## config.mk

```make
export PLATFORM = ihp-sg13g2
export DESIGN_NAME = piso_reg
export DESIGN_NICKNAME = d
export VERILOG_FILES = /design/src/rtl/piso_pkg.sv /design/src/rtl/piso_len_dec.sv /design/src/rtl/piso_reg.sv
export SDC_FILE = /design/constraint.sdc
export NUM_CORES = 1
export LEC_CHECK = 0
export BUFFER_PORTS_ARGS = -buffer_cell sg13g2_buf_4
export CAP_MARGIN = 5
export CORE_MARGIN = 20
export CORE_UTILIZATION = 50
export DETAILED_ROUTE_END_ITERATION = 10
export PLACE_DENSITY_LB_ADDON = 0.1
export SLEW_MARGIN = 40
export SYNTH_ARGS = -nofsm -noshare
export SYNTH_HDL_FRONTEND = slang
export SYNTH_HIERARCHICAL = 1
export SYNTH_SLANG_ARGS = --single-unit
export TNS_END_PERCENT = 5
```

## constraint.sdc

```tcl
create_clock -name BaudOut -period 1.1 [get_ports BaudOut]
set_input_delay 0.165 -clock BaudOut [delete_from_list [all_inputs] [get_ports BaudOut]]
set_output_delay 0.165 -clock BaudOut [all_outputs]
set_load 0.03 [all_outputs]
```

## src/rtl/piso_pkg.sv

```systemverilog
// Shared types and constants for the parallel-in / serial-out frame transmitter.
// Optional parity support is enabled by defining PISO_PARITY_EN.
package piso_pkg;

  localparam int FRAME_W = 11;
  localparam int MAX_LEN = 12;
  localparam int CNT_W   = 4;

  typedef logic [CNT_W-1:0] cnt_t;

  typedef enum logic [1:0] {
    ST_IDLE,
    ST_ACTIVE,
    ST_DONE
  } state_t;

  typedef enum logic [1:0] {
    PAR_NONE     = 2'b00,
    PAR_ODD      = 2'b01,
    PAR_EVEN     = 2'b10,
    PAR_NONE_ALT = 2'b11
  } parity_t;

  // Positions beyond the 11-bit frame read as 1, which supplies the second stop bit of a 12-bit frame.
  function automatic logic frame_bit(input logic [FRAME_W-1:0] frame, input cnt_t idx);
    logic [2**CNT_W-1:0] ext;
    ext = {{(2**CNT_W - FRAME_W){1'b1}}, frame};
    return ext[idx];
  endfunction

endpackage

```

## src/rtl/piso_len_dec.sv

```systemverilog
// Decodes the frame format controls into frame length and parity bit position.
// Parity decode is present only when PISO_PARITY_EN is defined.
module piso_len_dec
  import piso_pkg::*;
(
  input  logic       data_length,
  input  logic       stop_bits,
  input  logic [1:0] parity_type,
  output cnt_t       frame_len,
  output cnt_t       parity_idx,
  output logic       parity_en
);

`ifdef PISO_PARITY_EN
  assign parity_en = (parity_t'(parity_type) == PAR_ODD) || (parity_t'(parity_type) == PAR_EVEN);
`else
  logic unused_parity;
  assign unused_parity = ^parity_type;
  assign parity_en     = 1'b0;
`endif

  assign frame_len  = cnt_t'(1)
                    + (data_length ? cnt_t'(8) : cnt_t'(7))
                    + {{(CNT_W-1){1'b0}}, parity_en}
                    + (stop_bits ? cnt_t'(2) : cnt_t'(1));
  assign parity_idx = data_length ? cnt_t'(9) : cnt_t'(8);

endmodule

```

## src/rtl/piso_reg.sv

```systemverilog
// Frame transmitter: latches an assembled frame on send and shifts it out LSB-first, one bit per BaudOut cycle.
// Parity handling is compiled in with PISO_PARITY_EN.
module piso_reg
  import piso_pkg::*;
(
  input  logic               BaudOut,
  input  logic               rst,
  input  logic               send,
  input  logic [FRAME_W-1:0] FrameOut,
  input  logic               data_length,
  input  logic               stop_bits,
  input  logic [1:0]         parity_type,
  output logic               data_out,
  output logic               p_parity_out,
  output logic               tx_active,
  output logic               tx_done
);

  state_t             state, state_nxt;
  cnt_t               bit_cnt;
  cnt_t               len_q;
  logic [FRAME_W-1:0] frame_q;
  cnt_t               dec_len, dec_pidx;
  logic               dec_pen;
  logic               load, last_bit;

  piso_len_dec u_len_dec (
    .data_length (data_length),
    .stop_bits   (stop_bits),
    .parity_type (parity_type),
    .frame_len   (dec_len),
    .parity_idx  (dec_pidx),
    .parity_en   (dec_pen)
  );

  assign load     = (state == ST_IDLE) && send;
  assign last_bit = (bit_cnt == len_q - cnt_t'(1));

  always_ff @(posedge BaudOut) begin
    if (rst) state <= ST_IDLE;
    else     state <= state_nxt;
  end

  always_ff @(posedge BaudOut) begin
    if (rst) begin
      bit_cnt      <= '0;
      p_parity_out <= 1'b0;
    end else if (load) begin
      bit_cnt      <= '0;
      p_parity_out <= dec_pen & FrameOut[dec_pidx];
    end else if (state == ST_ACTIVE && !last_bit) begin
      bit_cnt      <= bit_cnt + cnt_t'(1);
    end
  end

  // NOTE: frame and length holders need no reset; they are only observed while ACTIVE, which always follows a load.
  always_ff @(posedge BaudOut) begin
    if (load) begin
      frame_q <= FrameOut;
      len_q   <= dec_len;
    end
  end

  // NOTE: every combinational output gets a default before the case so no latch is inferred.
  always_comb begin
    state_nxt = state;
    case (state)
      ST_IDLE:   if (send) state_nxt = ST_ACTIVE;
      ST_ACTIVE: if (last_bit) state_nxt = ST_DONE;
      ST_DONE:   state_nxt = ST_IDLE;
      default:   state_nxt = ST_IDLE;
    endcase
  end

  always_comb begin
    data_out  = 1'b1;
    tx_active = 1'b0;
    tx_done   = 1'b0;
    case (state)
      ST_ACTIVE: begin
        data_out  = frame_bit(frame_q, bit_cnt);
        tx_active = 1'b1;
      end
      ST_DONE: tx_done = 1'b1;
      default: ;
    endcase
  end

endmodule

```

==> metrics.txt, run 1 <==
Worst Path Required=0.94 ns; Hold WC Path Type=in2reg; WL per Instance=21.4 um; RePlAce Congestion=0.531; Vias=1022; pre-CTS WS=-0.0271 ns; failing checks=setup timing; Ys Warns=4; GRT Total Usage=4.84%; post-synthesis mux area share=21.8%; cts bufs inserted=5; Critical Path Sink=data_out; htree depth=2; arrival time at the worst endpoint=1.02 ns; remaining global-route overflow=0; reg2reg start=bit_cnt[3]; first-pass GRT wire length=around 6.3 mm; Initial Util=53.9%; Well Taps=0; status=finished, violations left; CTS Root Cell=buf_2; fraction of layout cells with a size suffix above 1=22.1%; CTS tree=built; Die Height=109 um; worst path cell trace=buf_8, mux4_1, nor3_2, o21ai_1, buf_4; Area growth syn-to-layout=23.3%; Final #Nets=199; n_diodes=0; row count=17; final hold vios=0; combinational family with the most area after synthesis=multiplexers; distinct cell type count after synthesis=31; leak pwr=112 nW; Port Buffer Count=19; routed wire length=3.87 mm; worst skew pair latency=about 0.19 ns; fin cells=181; Rel. slew slack=~90%; VDD IR max=about 0.0045 V; post-route setup TNS=-0.128 ns; Synth Flop Type=dfrbpq_1; xor/xnor cell area share of the yosys netlist=1.84%; CP startpoint kind=register; DP Wirelength=3.07 mm; max-fanout violation count=0; Setup crit start=bit_cnt[0]; RSZ-0062 raised after global routing=yes; kind of critical path=reg2out; Seq/Total Area, Yosys=45.6%; core area=4380 um2; Sink Count=22; crit path capture type=output port; clk slew on worst S/H paths=0.07 ns; synthesized instance count=126; worst-margin pin slew=~0.19 ns; minimum clock period=1.19 ns; # IOs=22; Max Clock Skew=0.00292 ns; final core utilization=between 60% and 70%; Final ANT Viol Nets=0; placed cell areas=around 2800 um2; Crit Path Max Fanout=3; slowest CP cell=mux4_1; DIE WIDTH=109 um; multi-input logic area=around 1100 um2; Clock Path Buffers=2; Critical Path Max Stage Delay=roughly 0.24 ns; syn_area_per_cell=18.7 um2; Simple-Gate Fraction of Synth Area=16.7%; vias in the first global route=1050; Setup-failing EPs final=3; Compound-Gate Fraction of Synth Area=5.68%; Pwr per Cell Area=629 nW/um2; Final Max Slew Viols=0; area occupied by registers=about 1100 um2; die area=11800 um2; pin count of the biggest net entering global routing=9; Reg2Reg Setup Slack=-0.04 ns; setup ws final=-0.0854 ns; synthesized area=2360 um2; initial antenna violation count=0; vias per cell=5.65; max_cap viols=0; FMAX=about 0.84 GHz; post-route cell area=2910 um2; reg2reg end=bit_cnt[0]; initial drt markers=31; cell total after placement=170; FILL cells=207; final clock period utilization by the worst path=108%; Worst R2R Path Depth=5; First-pass DRT Iterations=4; number of remaining DRC errors=0; Seq cells post-synth=22
-- per-stage QoR --
step | hold slack [ns] | total power [mW]
6_report | 0.112 | 1.83
2_1_floorplan | 0.294 | 1.47
5_1_grt | 0.0849 | 1.91
3_5_place_dp | 0.311 | 1.56
4_1_cts | 0.102 | 1.84
3_3_place_gp | 0.309 | 1.55
-- power by group --
part / switching (mW) / total (mW) / internal, mW
clock: 0.169 / 0.265 / 0.0965
combinational: 0.144 / 0.331 / 0.186
sequential: 0.0418 / 1.23 / 1.19
-- worst min-delay path by stage --
stage	start	endpoint	slack, ns	depth (start not counted)
detailed placement	frame_q[3]	frame_q[3]	0.31	1
global route	rst	p_parity_out	0.08	2
finish	rst	state[0]	0.11	2
floorplan	FrameOut[0]	frame_q[0]	0.29	1
CTS	rst	p_parity_out	0.10	2
global placement	frame_q[6]	frame_q[6]	0.31	1
-- registers in the layout (all words and copies together), names as in the netlist --
signal,count
bit_cnt,4
frame_q,11
len_q,4
p_parity_out,1
state,2
-- timing repair --
item,CTS,global route
setup buffers,4,0
gates resized for setup,8,2
pin swaps,4,4
endpoints found under the setup margin,3,6
hold buffers,0,0
-- placed cells by master (no fill, tap or decap), types with 4 or more instances in the layout --
cell type   n
tielo       4
nand4_1     6
and2_1      5
a21oi_1     5
mux2_1     20
mux4_1      4
dfrbpq_1   18
tiehi      24
nor3_1      6
buf_2       8
inv_1       8
o21ai_1     6
buf_4      20
dfrbpq_2    4
buf_1      12
nand2_1     5
-- metal layers --
metal | share of wire (%) | wire length [um] | vias to the layer above | GRT usage, %
Metal2 | 51 | 1980 | 452 | 12.3
Metal1 | - | - | 543 | -
Metal5 | 0 | 0 | - | 0
Metal3 | 45 | 1730 | 27 | 7.65
Metal4 | 4.1 | 158 | 0 | 0
-- cell families (layout without fill, tap and decap cells) --
group / Yosys count / after routing
AOI/OAI and AO/OA: 14 / 14
muxes: 24 / 24
other: 3 / 28
buffers and inverters: 19 / 49
and+or+nand+nor: 41 / 41
xor gates and xnor gates: 3 / 3
DFF: 22 / 22
-- cell usage after synthesis, types with 2 or more instances --
cell type / instances / area [um2]
nand2b_1: 2 / 18.1
inv_1: 6 / 32.7
buf_2: 2 / 18.1
dfrbpq_1: 22 / 1080
mux2_1: 20 / 363
a21oi_1: 6 / 54.4
nor4_1: 2 / 21.8
mux4_1: 4 / 152
nand4_1: 6 / 65.3
nor2_1: 2 / 14.5
nor2b_1: 2 / 18.1
or2_1: 2 / 18.1
nand3_1: 2 / 18.1
buf_1: 9 / 65.3
nor3_1: 8 / 72.6
o21ai_1: 6 / 54.4
nand2_1: 5 / 36.3
tiehi: 2 / 14.5
xnor2_1: 2 / 29.0
and2_1: 5 / 45.4
-- critical path: cells and delay by family, from the launching register on --
family                 cells  cell delay [ns]
flip-flops                 1             0.23
AND/OR/NAND/NOR            1             0.08
multiplexers               1             0.24
AO/OA/AOI/OAI              1             0.08
buffers and inverters      2             0.20
-- area by class of cell --
type	instances	area share, %
clock buffers	5	1.56
clock inverters	2	0.374
inverters	6	1.12
multi-input cells	82	38.0
flip-flops and latches	22	37.3
tie cells	28	6.98
repair buffers	36	14.7
No activity file was read; power rests on OpenSTA's default activity.
==> run 2, diff against run 1 <==
--- a/config.mk
+++ b/config.mk
@@ -7,8 +7,8 @@
 export LEC_CHECK = 0
 export BUFFER_PORTS_ARGS = -buffer_cell sg13g2_buf_4
 export CAP_MARGIN = 5
-export CORE_MARGIN = 20
-export CORE_UTILIZATION = 50
+export CORE_MARGIN = 30
+export CORE_UTILIZATION = 55
 export DETAILED_ROUTE_END_ITERATION = 10
 export PLACE_DENSITY_LB_ADDON = 0.1
 export SLEW_MARGIN = 40
==> constraint.sdc (replaced) <==
create_clock -name BaudOut -period 1.4 [get_ports BaudOut]
set_input_delay 0.21 -clock BaudOut [delete_from_list [all_inputs] [get_ports BaudOut]]
set_output_delay 0.21 -clock BaudOut [all_outputs]
set_load 0.03 [all_outputs]
==> run 2 against run 1 <==
The run now ends clean; wire length is 6.2% higher; largest cell class unchanged; sequential share of layout area is 1.6 points higher; global-route usage is 1.1 points lower; final area is 4.5% lower; sequential power is 21% lower; register-to-register slack better by 0.25 ns; critical endpoint unchanged.
==> metrics.txt, run 2 (same netlist as run 1, synthesis figures left out) <==
cts bufs inserted=5 (unchanged); first-pass GRT wire length=6.43 mm (was 6.29 mm); worst skew pair latency=0.19 ns (about the same); max_cap viols=0 (unchanged); DIE WIDTH=126 um (was 109 um); CP startpoint kind=register (unchanged); minimum clock period=1.31 ns; worst path cell trace=mux4_1, and2_1, nor3_1, o21ai_1, buf_4 (was buf_8, mux4_1, nor3_2, o21ai_1, buf_4); max-fanout violation count=0 (unchanged); reg2reg start=bit_cnt[3] (unchanged); Hold WC Path Type=in2reg (unchanged); fraction of layout cells with a size suffix above 1=17.6% (was 22.1%); FILL cells=222 (was 207); Crit Path Max Fanout=3 (unchanged); htree depth=2 (unchanged); RePlAce Congestion=0.515 (was 0.531); clk slew on worst S/H paths=0.07 ns (about the same); VDD IR max=0.00544 V (was 0.00453 V); Worst Path Required=1.19 ns (was 0.94 ns); GRT Total Usage=3.69% (was 4.84%); vias in the first global route=1000 (was 1050); kind of critical path=reg2out (unchanged); Worst Hold End=frame_q[7] (was state[0]); Post-CTS Setup Repair Bufs=0 (was 4); Rel. slew slack=91.2% (was 92.3%); Final #Nets=188 (was 199); vias per cell=5.78 (was 5.65); post-route cell area=2780 um2 (was 2910 um2); routed length on Metal2=2.17 mm (was 1.98 mm); remaining global-route overflow=0 (unchanged); number of remaining DRC errors=0 (unchanged); Metal3 Wirelength=1.82 mm (was 1.73 mm); die area=15800 um2 (was 11800 um2); status=complete, no violations (was finished, violations left); arrival time at the worst endpoint=1.10 ns (was 1.02 ns); WL per Instance=24.2 um (was 21.4 um); CTS Root Cell=buf_2 (unchanged); placed cell areas=2720 um2 (was 2770 um2); pin count of the biggest net entering global routing=9 (unchanged); Final Max Slew Viols=0 (unchanged); RSZ-0062 raised after global routing=no (was yes); setup ws final=0.0879 ns (was -0.0854 ns); Reg with most FFs=frame_q (unchanged); Die Height=126 um (was 109 um); Setup-failing EPs final=0 (was 3); Pwr per Cell Area=509 nW/um2 (was 629 nW/um2); worst-margin pin slew=0.220 ns (was 0.194 ns); final clock period utilization by the worst path=93.7%; pre-CTS WS=0.230 ns (was -0.0271 ns); Final ANT Viol Nets=0 (unchanged); Worst R2R Path Depth=5 (unchanged); core area=4190 um2 (was 4380 um2); slowest CP cell=dfrbpq_1 (was mux4_1); Top Layer Used=Metal4 (unchanged); Reg2Reg Setup Slack=0.21 ns (was -0.04 ns); most used cells in the layout excluding fill and tap cells=tiehi (24), dfrbpq_1 (21), mux2_1 (20) (was tiehi (24), mux2_1 (20), buf_4 (20)); Buf+Inv Stages, Crit Path=1 (was 2); Initial Util=56.3% (was 53.9%); Max Clock Skew=0.00255 ns (was 0.00292 ns); Vias=982 (was 1022); max reg flops=11 (unchanged); Regs by FF count=frame_q (11), bit_cnt (4), len_q (4) (unchanged); Area growth syn-to-layout=17.7% (was 23.3%); FMAX=0.762 GHz; Hold Crit Depth=2 (unchanged); Port Buffer Count=19 (unchanged); initial antenna violation count=0 (unchanged); Clock Path Buffers=2 (unchanged); routed wire length=4.11 mm (was 3.87 mm); n_diodes=0 (unchanged); DP Wirelength=3.31 mm (was 3.07 mm); Largest delay share family, worst path=flip-flops (was multiplexers); Well Taps=0 (unchanged); initial drt markers=44 (was 31); row count=17 (unchanged); First-pass DRT Iterations=4 (unchanged); commonest non-fill, non-tap cell in the layout=tiehi (unchanged); CTS tree=built (unchanged); min-delay src=FrameOut[7] (was rst); crit path capture type=output port (unchanged); Sink Count=22 (unchanged); leak pwr=103 nW (was 112 nW); Metal4 routed WL=110 um (was 158 um); final hold vios=0 (unchanged); reg2reg end=bit_cnt[0] (unchanged); Critical Path Max Stage Delay=0.26 ns (was 0.24 ns); # IOs=22 (unchanged); post-route setup TNS=0 ns (was -0.128 ns)
[run 2: worst reg2reg max path, delay by kind of cell, from the launching register on]
kind,cells,stage delay (ns)
DFF,1,0.24
AOI/OAI and AO/OA,1,0.16
muxes,1,0.20
and+or+nand+nor,2,0.31
xor gates and xnor gates,1,0.16
[run 2: power breakdown]
group          switching (mW)  internal (mW)
Combinational           0.106          0.134
Sequential             0.0345          0.935
Clock                   0.130         0.0758
Total                   0.270           1.14
[run 2: repair_timing]
action | in CTS | in global routing
endpoints found under the setup margin | 0 | 1
resized for setup | 0 | 2
hold buffers | 0 | 0
[run 2: how the worst max path moves through the flow]
stage / startpoint / cells after the start / slack [ns] / endpoint
2_1_floorplan: bit_cnt[0] / 5 / 0.34 / data_out
3_3_place_gp: bit_cnt[1] / 5 / 0.25 / bit_cnt[0]
3_5_place_dp: bit_cnt[1] / 5 / 0.23 / bit_cnt[0]
5_1_grt: bit_cnt[0] / 5 / 0.001 / data_out
4_1_cts: bit_cnt[0] / 6 / 0.04 / data_out
6_report: bit_cnt[0] / 5 / 0.09 / data_out
[run 2: area by class of cell]
cell class / instances / area [um2] / area share, %
Timing Repair Buffer: 25 / 321 / 11.6
Multi-Input combinational cell: 82 / 1090 / 39.1
Clock inverter: 2 / 10.9 / 0.392
Tie cell: 28 / 203 / 7.31
Inverter: 6 / 32.7 / 1.17
Clock buffer: 5 / 45.4 / 1.63
Sequential cell: 22 / 1080 / 38.8
[run 2: per-stage QoR]
step | hold WS, ns | std cells | power (mW) | utilization [%]
6_report | 0.204 | 170 | 1.42 | 66.3
5_1_grt | 0.176 | 170 | 1.48 | 66.3
4_1_cts | 0.197 | 170 | 1.42 | 66.2
3_5_place_dp | 0.311 | 163 | 1.22 | 64.8
3_3_place_gp | 0.310 | 163 | 1.21 | 64.8
2_1_floorplan | 0.299 | 151 | 1.16 | -
[run 2: metal layers]
metal | GRT usage [%] | vias up
Metal1 | - | 519
Metal2 | 9.15 | 438
Metal3 | 5.99 | 25
Metal4 | 0 | 0
Metal5 | 0 | -
==> run 3, diff against run 2 <==
--- a/config.mk
+++ b/config.mk
@@ -10,7 +10,8 @@
 export CORE_MARGIN = 30
 export CORE_UTILIZATION = 55
 export DETAILED_ROUTE_END_ITERATION = 10
-export PLACE_DENSITY_LB_ADDON = 0.1
+export PLACE_DENSITY_LB_ADDON = 0.25
+export SETUP_SLACK_MARGIN = 0.5
 export SLEW_MARGIN = 40
 export SYNTH_ARGS = -nofsm -noshare
 export SYNTH_HDL_FRONTEND = slang
==> run 3 against run 2 <==
Clock-buffer cell count grew 1; cell count increased by 2.4%; sequential share of layout area is 0.56 points lower; final area is 1.6% higher; register-to-register slack about the same; utilization grew 1.1 points; non-clock buffer count is 3 higher; largest cell class unchanged; largest power group unchanged.
==> metrics.txt, run 3 (same netlist as run 1, synthesis figures left out) <==
initial drt markers=46 (was 44); routed wire length=4.17 mm (was 4.11 mm); RePlAce Congestion=0.514 (was 0.515); Crit Path Max Fanout=3 (unchanged); row count=17 (unchanged); Metal4 routed WL=52 um (was 110 um); Metal3 Wirelength=1.86 mm (was 1.82 mm); pre-CTS WS=0.282 ns (was 0.230 ns); Well Taps=0 (unchanged); FMAX=0.806 GHz (was 0.762 GHz); min-delay src=rst (was FrameOut[7]); remaining global-route overflow=0 (unchanged); Pwr per Cell Area=512 nW/um2 (was 509 nW/um2); n_diodes=0 (unchanged); vias per cell=5.87 (was 5.78); die area=15800 um2 (unchanged); leak pwr=99.8 nW (was 103 nW); Rel. slew slack=91.2% (about the same); Buf+Inv Stages, Crit Path=1 (unchanged); CTS Root Cell=buf_2 (unchanged); Setup-failing EPs final=0 (unchanged); Worst Path Required=1.19 ns (about the same); setup ws final=0.159 ns (was 0.0879 ns); Final #Nets=191 (was 188); status=complete, no violations (unchanged); crit path capture type=output port (unchanged); max-fanout violation count=0 (unchanged); First-pass DRT Iterations=4 (unchanged); cts bufs inserted=5 (unchanged); pin count of the biggest net entering global routing=9 (unchanged); clk slew on worst S/H paths=0.08 ns (was 0.07 ns); final hold vios=0 (unchanged); max reg flops=11 (unchanged); GRT Total Usage=3.85% (was 3.69%); VDD IR max=0.00783 V (was 0.00544 V); Power, Total=1.45 mW (was 1.42 mW); CP startpoint kind=register (unchanged); Reg with most FFs=frame_q (unchanged); DIE WIDTH=126 um (unchanged); commonest non-fill, non-tap cell in the layout=tiehi (unchanged); # IOs=22 (unchanged); DP Wirelength=3.21 mm (was 3.31 mm); Vias=1021 (was 982); Setup crit start=bit_cnt[0] (unchanged); worst skew pair latency=0.21 ns (was 0.19 ns); CTS tree=built (unchanged); Port Buffer Count=19 (unchanged); routed length on Metal2=2.26 mm (was 2.17 mm); Clock Path Buffers=2 (unchanged); Sink Count=22 (unchanged); first-pass GRT wire length=6.70 mm (was 6.43 mm); Hold WC Path Type=in2reg (unchanged); number of remaining DRC errors=0 (unchanged); Largest delay share family, worst path=flip-flops (unchanged); Regs by FF count=frame_q (11), bit_cnt (4), len_q (4) (unchanged); reg2reg start=bit_cnt[1] (was bit_cnt[3]); Final ANT Viol Nets=0 (unchanged); most used cells in the layout excluding fill and tap cells=tiehi (24), mux2_1 (20), dfrbpq_1 (20) (was tiehi (24), dfrbpq_1 (21), mux2_1 (20)); fraction of layout cells with a size suffix above 1=19.5% (was 17.6%); max_cap viols=0 (unchanged); Critical Path Max Stage Delay=0.24 ns (was 0.26 ns); Die Height=126 um (unchanged); WL per Instance=24.0 um (was 24.2 um); Max Clock Skew=0.0127 ns (was 0.00255 ns); final clock period utilization by the worst path=88.6% (was 93.7%); worst-margin pin slew=0.221 ns (was 0.220 ns); RSZ-0062 raised after global routing=yes (was no); slowest CP cell=dfrbpq_2 (was dfrbpq_1); core area=4190 um2 (unchanged); Area growth syn-to-layout=19.6% (was 17.7%); arrival time at the worst endpoint=1.03 ns (was 1.10 ns); kind of critical path=reg2out (unchanged); Initial Util=56.3% (unchanged); worst path cell trace=mux4_1, and2_1, nor3_2, o21ai_1, buf_4 (was mux4_1, and2_1, nor3_1, o21ai_1, buf_4); initial antenna violation count=0 (unchanged); minimum clock period=1.24 ns (was 1.31 ns); vias in the first global route=1068 (was 1000); post-route setup TNS=0 ns (unchanged); htree depth=2 (unchanged); FILL cells=211 (was 222); Final Max Slew Viols=0 (unchanged)
[run 3: cell types whose count changed in the layout (fill, tap and decap cells not counted), sizes merged]
| cell | previous run | this run |
|---|---|---|
| buf | 30 | 34 |
[run 3: final cells by class]
cell class | count | area, um2 | area share (%)
Clock buffer | 6 | 52.6 | 1.86
Clock inverter | 2 | 10.9 | 0.385
Inverter | 6 | 32.7 | 1.16
Multi-Input combinational cell | 82 | 1100 | 38.9
Sequential cell | 22 | 1080 | 38.3
Tie cell | 28 | 203 | 7.19
Timing Repair Buffer | 28 | 345 | 12.2
[run 3: power breakdown]
group | switching (mW) | internal (mW)
Clock | 0.147 | 0.0839
Combinational | 0.110 | 0.135
Sequential | 0.0346 | 0.934
Total | 0.292 | 1.15
[run 3: final timing paths]
kind,slack [ns],to,cells after the start
setup / recovery,0.16,data_out,5
hold / removal,0.15,p_parity_out,2
setup reg to reg,0.22,bit_cnt[0],6
hold reg to reg,0.33,frame_q[5],1
[run 3: what timing repair did]
item,CTS,global route
pin swaps,1,0
hold buffers,0,0
setup buffers,3,0
endpoints found under the setup margin,22,23
gates resized for setup,2,0
[run 3: worst reg2reg max path, stage by stage (launching register included)]
cell      delay [ns]
dfrbpq_2        0.22
buf_1           0.11
xor2_1          0.13
and2_1          0.17
a21oi_2         0.10
o21ai_1         0.16
mux2_1          0.19
[run 3: per-layer routing]
layer / GRT usage, % / share of wire [%] / up-vias
Metal1: - / - / 530
Metal2: 9.62 / 54 / 472
Metal3: 6.17 / 44 / 19
Metal4: 0 / 1.2 / 0
Metal5: 0 / 0 / -
[run 3: stage by stage]
stage               utilization (%)  instances  hold slack, ns  area (um2)
floorplan                         -        151           0.299        2570
global placement               65.2        163           0.309        2740
detailed placement             65.2        163           0.312        2740
CTS                            67.3        174           0.134        2830
global route                   67.3        174           0.134        2830
finish                         67.3        174           0.147        2830
